<file path="config.mk">
export PLATFORM = ihp-sg13g2
export DESIGN_NAME = wb_commit
export DESIGN_NICKNAME = d
export VERILOG_FILES = /design/src/rtl/wb_pkg.sv /design/src/rtl/wb_fifo.sv /design/src/rtl/wb_commit.sv
export SDC_FILE = /design/constraint.sdc
export NUM_CORES = 1
export LEC_CHECK = 0
export ABC_AREA = 1
export BUFFER_PORTS_ARGS = -buffer_cell sg13g2_buf_2
export CAP_MARGIN = 30
export CELL_PAD_IN_SITES_DETAIL_PLACEMENT = 0
export CELL_PAD_IN_SITES_GLOBAL_PLACEMENT = 2
export CORE_MARGIN = 25
export CORE_UTILIZATION = 31
export DETAILED_ROUTE_END_ITERATION = 8
export HOLD_SLACK_MARGIN = 0.06
export PLACE_DENSITY_LB_ADDON = 0.1
export SETUP_SLACK_MARGIN = 0.3
export SYNTH_ARGS = -nofsm -noshare
export SYNTH_HDL_FRONTEND = slang
export SYNTH_SLANG_ARGS = --single-unit
</file>
<file path="constraint.sdc">
create_clock -name clk -period 1.4 [get_ports clk]
set_input_delay 0.42 -clock clk [delete_from_list [all_inputs] [get_ports clk]]
set_output_delay 0.42 -clock clk [all_outputs]
set_load 0.03 [all_outputs]
</file>
<file path="src/rtl/wb_pkg.sv">
// wb_pkg: shared state encoding and default widths for the write-back commit buffer
package wb_pkg;

    typedef enum logic [1:0] {IDLE, REQ, REL} wb_state_t;

    localparam int DEF_DATA_W = 16;
    localparam int DEF_ADDR_W = 4;

endpackage

</file>
<file path="src/rtl/wb_fifo.sv">
// wb_fifo: circular write buffer with occupancy count and youngest-match forwarding search
module wb_fifo
    import wb_pkg::*;
#(
    parameter int DATA_W = DEF_DATA_W,
    parameter int ADDR_W = DEF_ADDR_W,
    parameter int DEPTH  = 2
) (
    input  logic                       clk,
    input  logic                       rst,
    input  logic                       push,
    input  logic [ADDR_W-1:0]          push_addr,
    input  logic [DATA_W-1:0]          push_data,
    input  logic                       pop,
    input  logic [ADDR_W-1:0]          fwd_addr,
    output logic [ADDR_W-1:0]          head_addr,
    output logic [DATA_W-1:0]          head_data,
    output logic [$clog2(DEPTH+1)-1:0] count,
    output logic                       full,
    output logic                       fwd_hit,
    output logic [DATA_W-1:0]          fwd_data
);

    localparam int PTR_W = $clog2(DEPTH);
    localparam int CNT_W = $clog2(DEPTH + 1);

    logic [ADDR_W-1:0] addr_mem [DEPTH];
    logic [DATA_W-1:0] data_mem [DEPTH];
    logic [PTR_W-1:0]  rd_ptr;
    logic [PTR_W-1:0]  wr_ptr;

    // pointers wrap on their own because DEPTH is a power of two
    always_ff @(posedge clk) begin
        if (rst) begin
            rd_ptr <= '0;
            wr_ptr <= '0;
            count  <= '0;
        end else begin
            if (push) wr_ptr <= wr_ptr + PTR_W'(1);
            if (pop) rd_ptr <= rd_ptr + PTR_W'(1);
            count <= count + CNT_W'(push) - CNT_W'(pop);
        end
    end

    // storage is unreset: an entry is only visible while it is counted
    always_ff @(posedge clk) begin
        if (push) begin
            addr_mem[wr_ptr] <= push_addr;
            data_mem[wr_ptr] <= push_data;
        end
    end

    assign full      = count == CNT_W'(DEPTH);
    assign head_addr = (count != '0) ? addr_mem[rd_ptr] : '0;
    assign head_data = (count != '0) ? data_mem[rd_ptr] : '0;

    // walk oldest to youngest so the last match kept is the youngest
    always_comb begin
        fwd_hit  = 1'b0;
        fwd_data = '0;
        for (int i = 0; i < DEPTH; i++) begin
            if (CNT_W'(i) < count && addr_mem[rd_ptr + PTR_W'(i)] == fwd_addr) begin
                fwd_hit  = 1'b1;
                fwd_data = data_mem[rd_ptr + PTR_W'(i)];
            end
        end
    end

endmodule

</file>
<file path="src/rtl/wb_commit.sv">
// wb_commit: buffers ALU results and commits them to the register file over a 4-phase handshake
module wb_commit
    import wb_pkg::*;
#(
    parameter int DATA_W  = DEF_DATA_W,
    parameter int ADDR_W  = DEF_ADDR_W,
    parameter int DEPTH   = 2,
    parameter int TIMEOUT = 255
) (
    input  logic                       clk,
    input  logic                       rst,
    input  logic                       in_valid,
    output logic                       in_ready,
    input  logic [DATA_W-1:0]          in_result,
    input  logic [ADDR_W-1:0]          in_rd,
    input  logic                       in_we,
    output logic                       rf_req,
    input  logic                       rf_ack,
    output logic                       rf_we,
    output logic [ADDR_W-1:0]          rf_addr,
    output logic [DATA_W-1:0]          rf_data,
    input  logic [ADDR_W-1:0]          fwd_addr,
    output logic                       fwd_hit,
    output logic [DATA_W-1:0]          fwd_data,
    output logic [$clog2(DEPTH+1)-1:0] pending,
    output logic                       err_timeout
);

    localparam int TW = $clog2(TIMEOUT + 1);

    wb_state_t     state;
    wb_state_t     state_nxt;
    logic [TW-1:0] wait_cnt;
    logic [TW-1:0] wait_nxt;
    logic          err_nxt;
    logic          full;
    logic          push;
    logic          pop;
    logic          timed_out;

    assign in_ready  = !full;
    assign push      = in_valid && in_ready && in_we;
    assign rf_req    = state == REQ;
    assign rf_we     = rf_req;
    assign timed_out = !rf_ack && wait_cnt == TW'(TIMEOUT - 1);

    wb_fifo #(
        .DATA_W(DATA_W),
        .ADDR_W(ADDR_W),
        .DEPTH (DEPTH)
    ) u_fifo (
        .clk      (clk),
        .rst      (rst),
        .push     (push),
        .push_addr(in_rd),
        .push_data(in_result),
        .pop      (pop),
        .fwd_addr (fwd_addr),
        .head_addr(rf_addr),
        .head_data(rf_data),
        .count    (pending),
        .full     (full),
        .fwd_hit  (fwd_hit),
        .fwd_data (fwd_data)
    );

    // handshake state, ack wait counter and sticky timeout flag
    always_ff @(posedge clk) begin
        if (rst) begin
            state       <= IDLE;
            wait_cnt    <= '0;
            err_timeout <= 1'b0;
        end else begin
            state       <= state_nxt;
            wait_cnt    <= wait_nxt;
            err_timeout <= err_nxt;
        end
    end

    // four-phase sequencing; the head is popped only once the file releases ack
    always_comb begin
        state_nxt = state;
        wait_nxt  = wait_cnt;
        err_nxt   = err_timeout;
        pop       = 1'b0;
        case (state)
            IDLE: begin
                wait_nxt = '0;
                if (pending != '0) state_nxt = REQ;
            end
            REQ: begin
                wait_nxt = rf_ack ? wait_cnt : wait_cnt + TW'(1);
                err_nxt  = err_timeout || timed_out;
                if (rf_ack || timed_out) state_nxt = REL;
            end
            REL: begin
                pop = !rf_ack;
                if (!rf_ack) state_nxt = IDLE;
            end
            default: state_nxt = IDLE;
        endcase
    end

endmodule

</file>
==> implementation parameters, run 1 <==
Parameter                              Value

Placement
  Final weighted congestion in routability-driven placement ... between 0.5 and 0.6
  HPWL after DPL ... 11300 um
  Count of buffers inserted at the top-level ports ... just over 70
  Number of instances in the placed design ... approximately 660

Route
  DRC violation total after the first TritonRoute iteration ... a little under 90
  Routed Antenna Nets ... 0
  Residual DRC ... 0
  Total routed wire length on the Metal2 layer ... just over 8000 um
  Total length of routed Metal3 wires ... 5920 um
  Post-detailed-routing wire length ... 14100 um
  Via Count ... between 3000 and 4000
  Detail-routed via count per cell ... around 4.8
  Total Metal4 wirelength after detailed routing ... approximately 75 um
  First-pass iteration count of the detailed router ... 4
  Drt wl/cell ... ~20 um

Cells and area
  Share of final-layout standard cells stronger than drive strength 1 ... ~31%
  Most common cell after layout, fill and taps aside ... sg13g2_nand2_1
  Commonest cells after routing, fill and taps aside ... 79 x sg13g2_nand2_1, 67 x sg13g2_inv_1, 65 x sg13g2_buf_8, 59 x sg13g2_buf_1, 56 x sg13g2_tiehi
  Final #Nets ... around 720
  Sequential Area ... 2750 um^2
  Fill cell instance count of the final layout ... 1262
  Area taken by multi-input logic gates ... 3030 um^2
  Layout overhead on the synthesized area ... 51.7%
  Number of diodes added for antenna fixing ... 0
  Final Non-Filler Cells ... between 600 and 700

Synthesis
  Number of distinct library cell variants in the gate-level netlist after synthesis ... 26
  Biggest area contributors in the synthesized netlist ... sg13g2_dfrbpq_1 44%, sg13g2_nand2_1 12%, sg13g2_o21ai_1 6.6%
  Synth Area per Inst ... approximately 13 um^2
  Post-synthesis sequential area ratio ... about 44%
  Fraction of synthesized cell area taken by the top area cell type ... 44.2%
  Cell type contributing the most total cell area after synthesis ... sg13g2_dfrbpq_1
  Synthesis-stage register bit count ... 56
  Syn. warnings ... 1
  Syn Std Cell Area ... 6200 um^2
  Synthesized instance count ... 478

STA
  Unrepaired setup endpoints after global routing ... yes
  Final number of max-transition violations ... 0
  Setup-failing EPs final ... 33
  Worst-case setup margin in the final layout ... -347 ps
  Transition time of the tightest slew-check pin ... 179 ps
  Tcrit/Tclk final ... 125%
  Max-slew headroom ... 92.9%
  Pins over their fanout limit ... 0
  Worst Hold Margin ... 288 ps
  Clock skew ... ~4.2 ps
  Fmax ... 0.572 GHz
  Min Clock Period, post-route ... ~1700 ps
  Count of endpoints failing hold in the final timing report ... 0

CTS
  TritonCTS clock tree ... built
  Total clock buffers created by CTS ... 9
  Deepest clock path buffer count ... 2
  Clock latency at the later pin of the worst-skew pair ... about 180 ps
  Clock Pin Slew Worst Setup and Hold Paths ... around 30 ps
  Sink Count ... 56
  H-tree level count ... 3
  Buffer cell driving the clock tree root ... sg13g2_buf_8
  Hold buffers post-CTS ... 0

Die
  Core Footprint ... roughly 20000 um^2
  Initial Utilization ... about a third
  Standard-cell rows ... 37
  Number of top-level pins ... 72
  Die ar. ... 36700 um^2
  DIE WIDTH ... between 150 and 200 um
  Chip height ... around 190 um
  Num tapcells ... 0

Pwr
  Highest ir drop seen on vdd ... 24300 uV
  P per Cell Area ... roughly 580 nW/um^2
  Total leakage power ... 701 nW

Outcome
  Result of the run ... finished, violations left
  Violations in the final reports ... setup timing

Worst setup path
  Kind of critical path ... flip-flop to output port
  Crit path DAT ... about 1300 ps
  Type of destination of the critical path ... output port
  Setup crit start kind ... flip-flop
  Maximum fanout encountered on the critical timing path ... 7
  WP data required ... between 900 and 1000 ps

GRT
  Total GRT Usage ... 5.30%
  Via count of the first global-routing pass ... 3591
  Grt ovf ... 0
  Pin count of the biggest net entering global routing ... 9
  Antenna violations before repair ... 0
  Global-route wire length before repair ... around 22000 um

Worst hold path
  Type of the worst min-delay path ... flip-flop to flip-flop

Job
  Total of max-cap violations ... 0
==> report_power, final <==
part	internal, W	switching [W]	total, W
Sequential	0.00265	0.000189	0.00284
Clock	0.000522	0.000402	0.000925
Combinational	0.000906	0.000766	0.00167
Total	0.00408	0.00136	0.00544
==> cell families after synthesis <==
family	synth area share, %
compound gates	13.2
other cells	0.117
flops	44.2
buf+inv	11.5
simple gates	29.3
xor+xnor	1.64
==> Yosys cell counts <==
master,count
sg13g2_xnor2_1,7
sg13g2_inv_1,72
sg13g2_buf_8,4
sg13g2_and2_1,2
sg13g2_nand2_1,106
sg13g2_dfrbpq_1,56
sg13g2_o21ai_1,45
sg13g2_nor2b_1,17
sg13g2_nand3_1,23
sg13g2_nand2b_1,19
sg13g2_a221oi_1,1
sg13g2_inv_4,2
sg13g2_buf_2,4
sg13g2_nand2_2,7
sg13g2_a21oi_1,44
sg13g2_tiehi,1
sg13g2_nor4_1,1
sg13g2_nor2_1,33
sg13g2_and3_1,2
sg13g2_inv_2,1
sg13g2_buf_1,14
sg13g2_buf_16,1
sg13g2_nand4_1,1
sg13g2_nor2b_2,1
sg13g2_buf_4,1
sg13g2_nor3_1,13
==> state kept, by name, summed over array words and instances, names as in the netlist, named ones only <==
signal,cells
state,2
err_timeout,1
u_fifo.rd_ptr,1
u_fifo.addr_mem,8
wait_cnt,8
u_fifo.data_mem,32
u_fifo.wr_ptr,1
u_fifo.count,2
==> critical path: stages, from the launching register on <==
cell,delay (ps)
sg13g2_dfrbpq_2,260
sg13g2_buf_8,100
sg13g2_nand2_2,60
sg13g2_nand2_2,40
sg13g2_nand2_2,40
sg13g2_nand2_1,40
sg13g2_nand3_1,100
sg13g2_nor2b_2,160
sg13g2_buf_8,130
sg13g2_nand3_1,90
sg13g2_nand2_2,60
sg13g2_buf_8,80
==> per-stage QoR <==
step	TNS [ps]	worst slack, ps	total power [W]	utilization (%)	area (um^2)
final	-7520	-347	0.00544	47.8	9410
after global routing	-10940	-466	0.00574	47.8	9410
after CTS	-7600	-359	0.00533	45.7	8990
after detailed placement	-5530	-308	0.00410	39.4	7760
after global placement	-5180	-288	0.00408	39.4	7760
after floorplan	-498	-47.3	0.00368	-	6800
==> path summary, 6_finish.rpt <==
| kind | endpoint | slack, ps | startpoint | cells after the start |
|---|---|---|---|---|
| worst min register to register | err_timeout$_SDFFE_PP0P_ | 290 | err_timeout$_SDFFE_PP0P_ | 2 |
| worst min-delay path | err_timeout$_SDFFE_PP0P_ | 290 | err_timeout$_SDFFE_PP0P_ | 2 |
| worst max register to register | u_fifo.data_mem[0][10]$_DFFE_PP_ | 240 | u_fifo.count[0]$_SDFF_PP0_ | 10 |
| worst max-delay path | fwd_data[6] | -350 | flip-flop | 11 |
==> per-layer routing <==
metal	global-route usage (%)	share of wire (%)	vias to the layer above
Metal2	13.7	57	1396
Metal3	8.12	42	16
Metal1	-	-	1911
Metal5	0	0	-
Metal4	0	0.53	0
==> timing repair <==
item                                    in CTS  in global routing
endpoints found under the setup margin      68                 80
resized for setup                          136                 53
pin swaps                                   14                 11
setup buffers                               16                  7
==> final cells by class <==
class,count,share of cell area [%]
inverters,75,4.88
tie cells,56,4.32
flip-flops and latches,56,29.2
multi-input cells,322,32.2
repair buffers,170,26.6
clock buffers,15,2.72
No activity file was read; power rests on OpenSTA's default activity.
==> run 2, diff against run 1 <==
- SYNTH_HIERARCHICAL: not set -> 1
==> implementation parameters, run 2 <==
Parameter                              Value

Pwr
  P per Cell Area ... between 500 and 600 nW/um^2
  Combinational Power Share ... around 32%
  Net switching share of the total power ... 25.4%
  Total leakage power ... approximately 700 nW
  Flop pwr share ... approximately half
  Power spent charging and discharging nets ... between 0.001 and 0.0015 W
  Power Internal ... roughly 0.0041 W
  Highest ir drop seen on vdd ... 15000 uV
  Clock network fraction of total power ... 17.2%

CTS
  Buffer cell driving the clock tree root ... sg13g2_buf_8
  Sink Count ... 56
  H-tree level count ... 3
  Clock latency at the later pin of the worst-skew pair ... 170 ps
  TritonCTS clock tree ... built
  Clock Pin Slew Worst Setup and Hold Paths ... 30 ps
  Deepest clock path buffer count ... 2
  Total clock buffers created by CTS ... 9

Placement
  HPWL after DPL ... between 10000 and 15000 um
  Count of buffers inserted at the top-level ports ... just over 70
  Number of instances in the placed design ... 661
  Final weighted congestion in routability-driven placement ... between 0.5 and 0.6

Cells and area
  Most flop-heavy register ... u_fifo/data_mem
  Registers with the most flip-flops ... u_fifo/data_mem (32), u_fifo/addr_mem (8), wait_cnt (8)
  Final Non-Filler Cells ... 704
  Number of diodes added for antenna fixing ... 0
  Most common cell after layout, fill and taps aside ... sg13g2_nand2_1
  Layout Utilization ... between 50% and 60%
  Share of final-layout standard cells stronger than drive strength 1 ... 36.2%
  Max FFs per register ... 32
  Layout overhead on the synthesized area ... 60.6%
  Fill cell instance count of the final layout ... roughly 1200
  Commonest cells after routing, fill and taps aside ... 83 x sg13g2_nand2_1, 77 x sg13g2_buf_8, 73 x sg13g2_o21ai_1, 59 x sg13g2_nand2_2, 56 x sg13g2_tiehi
  Final #Nets ... approximately 730

STA
  Max-slew headroom ... about nine tenths
  Count of endpoints failing hold in the final timing report ... 0
  Tcrit/Tclk final ... 125%
  Clock skew ... between 3 and 4 ps
  Worst-case setup margin in the final layout ... -351 ps
  Unrepaired setup endpoints after global routing ... yes
  Min Clock Period, post-route ... roughly 1800 ps
  Final number of max-transition violations ... 0
  Pins over their fanout limit ... 0
  Fmax ... 0.571 GHz
  Worst Hold Margin ... about 290 ps
  Setup-failing EPs final ... 33
  Transition time of the tightest slew-check pin ... just over 200 ps

Synthesis
  Dominant register cell in the synthesized netlist ... sg13g2_dfrbpq_1
  Syn. warnings ... 4
  Synthesis-stage register bit count ... between 50 and 60
  Post-synthesis sequential area ratio ... a little over two fifths
  Cell type contributing the most total cell area after synthesis ... sg13g2_dfrbpq_1
  Synthesized instance count ... roughly 480
  Syn Std Cell Area ... 6290 um^2
  Number of distinct library cell variants in the gate-level netlist after synthesis ... 28
  Dominant cell by count in the synthesized netlist ... sg13g2_nand2_1
  Synth Area per Inst ... approximately 13 um^2
  Biggest area contributors in the synthesized netlist ... sg13g2_dfrbpq_1 44%, sg13g2_nand2_1 14%, sg13g2_o21ai_1 11%
  Fraction of synthesized cell area taken by the top area cell type ... between 40% and 50%
  Most common library cells after synthesis ... 121 x sg13g2_nand2_1, 73 x sg13g2_o21ai_1, 56 x sg13g2_dfrbpq_1, 56 x sg13g2_inv_1, 24 x sg13g2_nand3_1

Route
  Via Count ... roughly 3500
  Routed Antenna Nets ... 0
  Post-detailed-routing wire length ... between 15000 and 20000 um
  DRC violation total after the first TritonRoute iteration ... between 100 and 150
  First-pass iteration count of the detailed router ... 4
  Drt wl/cell ... between 20 and 25 um
  Detail-routed via count per cell ... slightly below 5
  Residual DRC ... 0

Job
  Total of max-cap violations ... 0

Die
  Standard-cell rows ... 37
  Num tapcells ... 0
  Die ar. ... 37000 um^2
  DIE WIDTH ... just under 200 um
  Initial Utilization ... between 30% and 40%
  Chip height ... ~190 um
  Core Footprint ... between 15000 and 20000 um^2
  Number of top-level pins ... 72

Worst setup path
  Critical path buffers and inverters ... 5
  Cell class contributing the biggest share of worst-path delay ... buffers and inverters
  Setup crit start kind ... flip-flop
  Slowest-stage cell, CP ... sg13g2_dfrbpq_2
  Crit path DAT ... approximately 1300 ps
  Kind of critical path ... flip-flop to output port
  CP most frequent cell ... sg13g2_nand3_1
  Slowest stage delay, CP ... between 200 and 250 ps
  Type of destination of the critical path ... output port
  Maximum fanout encountered on the critical timing path ... 7
  Cell chain of the critical path ... buf_2 > nand2_2 > nand3_1 > nand3_1 > buf_1 > nor3_2 > buf_2 > buf_8 > nand3_1 > nand2_2 > buf_8
  WP data required ... between 900 and 1000 ps

Worst hold path
  Type of the worst min-delay path ... flip-flop to flip-flop

GRT
  Total GRT Usage ... 5.50%
  Grt ovf ... 0
  Via count of the first global-routing pass ... between 3000 and 4000
  Pin count of the biggest net entering global routing ... 9
  Global-route wire length before repair ... about 23000 um
  Antenna violations before repair ... 0

Outcome
  Result of the run ... finished, violations left
  Violations in the final reports ... setup timing
run 2: changes by cell type after synthesis, moves of 13 or more:
cell,before,now
sg13g2_a21oi_1,44,11
sg13g2_and2_1,2,17
sg13g2_inv_1,72,56
sg13g2_nand2_1,106,121
sg13g2_nand2_2,7,21
sg13g2_nand2b_1,19,6
sg13g2_nor2_1,33,18
sg13g2_o21ai_1,45,73
run 2: final cells by class:
cell class | count | area [um^2] | share of cell area, %
inverters | 59 | 357 | 3.54
flip-flops and latches | 56 | 2750 | 27.2
clock buffers | 16 | 263 | 2.60
multi-input cells | 340 | 3220 | 31.9
tie cells | 56 | 406 | 4.02
repair buffers | 177 | 3100 | 30.7
run 2: cells by family (layout without fill, tap and decap cells):
| group | Yosys count | count (layout) | synth area share [%] |
|---|---|---|---|
| flip-flops | 56 | 56 | 43.6 |
| buffers and inverters | 83 | 252 | 9.17 |
| AO/OA/AOI/OAI | 85 | 85 | 12.3 |
| other | 2 | 56 | 0.231 |
| XOR/XNOR | 8 | 8 | 1.85 |
| multiplexers | 1 | 1 | 0.288 |
| AND/OR/NAND/NOR | 246 | 246 | 32.6 |
run 2: path summary, 6_finish.rpt:
path | startpoint | endpoint | slack, ps | depth (start not counted)
min | u_fifo/data_mem[0][1]$_DFFE_PP_ | u_fifo/data_mem[0][1]$_DFFE_PP_ | 290 | 2
max | u_fifo/rd_ptr$_SDFFE_PP0P_ | fwd_data[4] | -350 | 11
max reg2reg | u_fifo/count[1]$_SDFF_PP0_ | u_fifo/data_mem[1][4]$_DFFE_PP_ | 230 | 9
min reg2reg | u_fifo/data_mem[0][1]$_DFFE_PP_ | u_fifo/data_mem[0][1]$_DFFE_PP_ | 290 | 2
run 2: metrics by stage:
| stage | cell area [um^2] | setup slack (ps) | total power, W | TNS, ps |
|---|---|---|---|---|
| 2_1_floorplan | 6830 | -92.8 | 0.00360 | -980 |
| 3_3_place_gp | 7930 | -334 | 0.00408 | -6900 |
| 3_5_place_dp | 7930 | -362 | 0.00409 | -7320 |
| 4_1_cts | 9630 | -398 | 0.00541 | -9110 |
| 5_1_grt | 10100 | -490 | 0.00579 | -12530 |
| 6_report | 10100 | -351 | 0.00551 | -8840 |
run 2: what timing repair did:
item                                    CTS  global route
hold endpoints to repair                  0             0
pin swaps                                31            25
endpoints found under the setup margin   76            84
resized for setup                       182            51
hold buffers                              0             0
setup buffers                            20             7
run 2: worst reg2reg max path: stages, from the launching register on:
cell and delay [ps]:
sg13g2_dfrbpq_2 210, sg13g2_buf_8 90, sg13g2_buf_8 70, sg13g2_nor2b_2 80, sg13g2_inv_2 40, sg13g2_and3_2 170, sg13g2_nand2_2 90, sg13g2_buf_8 120
sg13g2_buf_16 90, sg13g2_o21ai_1 90
run 2: power groups by stage:
stage | logic, W | clock network [W] | registers (W)
final | 0.00177 | 0.000947 | 0.00280
after global routing | 0.00193 | 0.00103 | 0.00283
after CTS | 0.00163 | 0.000986 | 0.00280
after detailed placement | 0.00129 | 0 | 0.00280
after global placement | 0.00129 | 0 | 0.00279
after floorplan | 0.000843 | 0 | 0.00275
run 2: metal layers:
layer / vias to the layer above / track usage, % / part of all wire (%) / wire length, um
Metal4: 0 / 0 / 0.28 / 42
Metal1: 1937 / - / - / -
Metal2: 1519 / 13.0 / 55 / 8230
Metal3: 14 / 9.38 / 45 / 6770
Metal5: - / 0 / 0 / 0
==> run 3, diff against run 2 <==
- clock period: 1.4 -> 1.6 ns (I/O delays scaled with it)
==> implementation parameters, run 3 (synthesis gave the netlist of run 2 again) <==
Parameter                              Value

Die
  Standard-cell rows ... 37
  Initial Utilization ... 31.8%
  Num tapcells ... 0
  Die ar. ... ~37000 um^2
  DIE WIDTH ... slightly below 200 um
  Core Footprint ... approximately 20000 um^2
  Number of top-level pins ... between 70 and 80
  Chip height ... about 190 um

Route
  Detail-routed via count per cell ... 5.01
  First-pass iteration count of the detailed router ... 4
  Residual DRC ... 0
  Drt wl/cell ... between 20 and 25 um
  Routed Antenna Nets ... 0
  DRC violation total after the first TritonRoute iteration ... ~130
  Post-detailed-routing wire length ... 14800 um
  Via Count ... 3479

Placement
  Count of buffers inserted at the top-level ports ... 71
  Cell area after placement ... around 7900 um^2
  Final weighted congestion in routability-driven placement ... approximately 0.52
  HPWL after DPL ... between 10000 and 15000 um

Worst setup path
  Crit path DAT ... between 1000 and 1500 ps
  Maximum fanout encountered on the critical timing path ... 7
  Type of destination of the critical path ... output port
  Slowest-stage cell, CP ... sg13g2_dfrbpq_2
  Kind of critical path ... flip-flop to output port
  CP most frequent cell ... sg13g2_buf_1
  Cell chain of the critical path ... inv_4 > nand2_2 > buf_1 > buf_1 > buf_1 > buf_1 > buf_1 > buf_1 > buf_1 > buf_1 > buf_1 > a21oi_2 > buf_8
  WP data required ... around 1100 ps
  Setup crit start kind ... flip-flop
  Slowest stage delay, CP ... about 250 ps

CTS
  Buffer cell driving the clock tree root ... sg13g2_buf_8
  Total clock buffers created by CTS ... 9
  TritonCTS clock tree ... built
  Clock latency at the later pin of the worst-skew pair ... 180 ps
  Sink Count ... 56
  Clock Pin Slew Worst Setup and Hold Paths ... roughly 30 ps
  H-tree level count ... 3
  Deepest clock path buffer count ... 2
  Hold buffers post-CTS ... 0

Worst hold path
  Type of the worst min-delay path ... flip-flop to flip-flop

STA
  Final number of max-transition violations ... 0
  Tcrit/Tclk final ... 113%
  Worst-case setup margin in the final layout ... -202 ps
  Setup TNS ... -3620 ps
  Fmax ... ~0.55 GHz
  Count of endpoints failing hold in the final timing report ... 0
  Unrepaired setup endpoints after global routing ... yes
  Max-slew headroom ... between 80 and 90%
  Worst Hold Margin ... 291 ps
  Transition time of the tightest slew-check pin ... about 300 ps
  Pins over their fanout limit ... 0
  Min Clock Period, post-route ... 1800 ps
  Setup-failing EPs final ... 29
  Clock skew ... between 2 and 2.5 ps

GRT
  Via count of the first global-routing pass ... 3602
  Total GRT Usage ... under 10%
  Grt ovf ... 0
  Global-route wire length before repair ... 23100 um
  Pin count of the biggest net entering global routing ... 9
  Antenna violations before repair ... 0

Pwr
  P per Cell Area ... ~490 nW/um^2
  Total leakage power ... a little over 700 nW
  Highest ir drop seen on vdd ... roughly 7400 uV

Cells and area
  Area taken by multi-input logic gates ... 3180 um^2
  Max FFs per register ... 32
  Share of final-layout standard cells stronger than drive strength 1 ... 32.4%
  Number of diodes added for antenna fixing ... 0
  Most common cell after layout, fill and taps aside ... sg13g2_nand2_1
  Layout overhead on the synthesized area ... 50.0%
  Most flop-heavy register ... u_fifo/data_mem
  Fill cell instance count of the final layout ... 1267
  Commonest cells after routing, fill and taps aside ... 85 x sg13g2_nand2_1, 73 x sg13g2_o21ai_1, 60 x sg13g2_buf_8, 59 x sg13g2_buf_1, 57 x sg13g2_nand2_2
  Final #Nets ... approximately 700
  Registers with the most flip-flops ... u_fifo/data_mem (32), u_fifo/addr_mem (8), wait_cnt (8)
  Sequential Area ... 2750 um^2
  Final std cell area, no fill ... ~9400 um^2

Job
  Total of max-cap violations ... 0

Outcome
  Violations in the final reports ... setup timing
  Result of the run ... finished, violations left
run 3: cell count changes in the layout (fill, tap and decap cells not counted), moves of 3 or more:
| cell | delta |
|---|---|
| sg13g2_and2_2 | -3 |
| sg13g2_buf_1 | +4 |
| sg13g2_inv_1 | +3 |
| sg13g2_buf_16 | -9 |
| sg13g2_nor2b_2 | -3 |
| sg13g2_and2_1 | +3 |
| sg13g2_buf_8 | -17 |
| sg13g2_inv_2 | -3 |
| sg13g2_nor2b_1 | +3 |
| sg13g2_buf_4 | +10 |
run 3: metrics by stage:
step	cells	utilization (%)	total power (W)	setup WS [ps]
finish	694	47.7	0.00462	-202
global route	694	47.7	0.00487	-307
CTS	687	46.3	0.00461	-203
detailed placement	658	40.0	0.00355	-223
global placement	658	40.0	0.00354	-222
floorplan	535	-	0.00314	-12.8
run 3: power breakdown:
| group | total [W] | internal (W) | switching [W] |
|---|---|---|---|
| Combinational | 0.00135 | 0.000676 | 0.000678 |
| Clock | 0.000824 | 0.000464 | 0.000359 |
| Sequential | 0.00244 | 0.00229 | 0.000148 |
run 3: per-layer routing:
layer | share of wire, % | GRT usage, % | vias to the layer above | routed length, um
Metal5 | 0 | 0 | - | 0
Metal3 | 43 | 8.74 | 33 | 6340
Metal1 | - | - | 1914 | -
Metal2 | 56 | 13.8 | 1532 | 8320
Metal4 | 1.1 | 0 | 0 | 159
run 3: critical path: cells and delay by family, from the launching register on:
family / cells / cell delay [ps]
and+or+nand+nor: 1 / 70
buffers and inverters: 11 / 750
DFF: 1 / 250
AOI/OAI and AO/OA: 1 / 70
run 3: repair_timing:
action	in CTS	in global routing
resized for setup	130	36
cloned	0	0
setup endpoints to repair	53	62
pin swaps	28	9
setup buffers	13	7
run 3: worst paths after layout:
kind | start | cells after the start | slack [ps] | end
worst max register to register | u_fifo/count[1]$_SDFF_PP0_ | 9 | 460 | u_fifo/data_mem[0][6]$_DFFE_PP_
worst max-delay path | flip-flop | 13 | -200 | rf_addr[0]
worst min register to register | u_fifo/data_mem[0][4]$_DFFE_PP_ | 2 | 290 | u_fifo/data_mem[0][4]$_DFFE_PP_
worst min-delay path | u_fifo/data_mem[0][4]$_DFFE_PP_ | 2 | 290 | u_fifo/data_mem[0][4]$_DFFE_PP_
run 3: cell type report:
| class | instances | share of cell area [%] |
|---|---|---|
| clock buffer | 16 | 2.79 |
| inverter | 59 | 3.73 |
| multi-input combinational | 340 | 33.7 |
| sequential | 56 | 29.1 |
| tie | 56 | 4.31 |
| timing repair buffer | 167 | 26.3 |
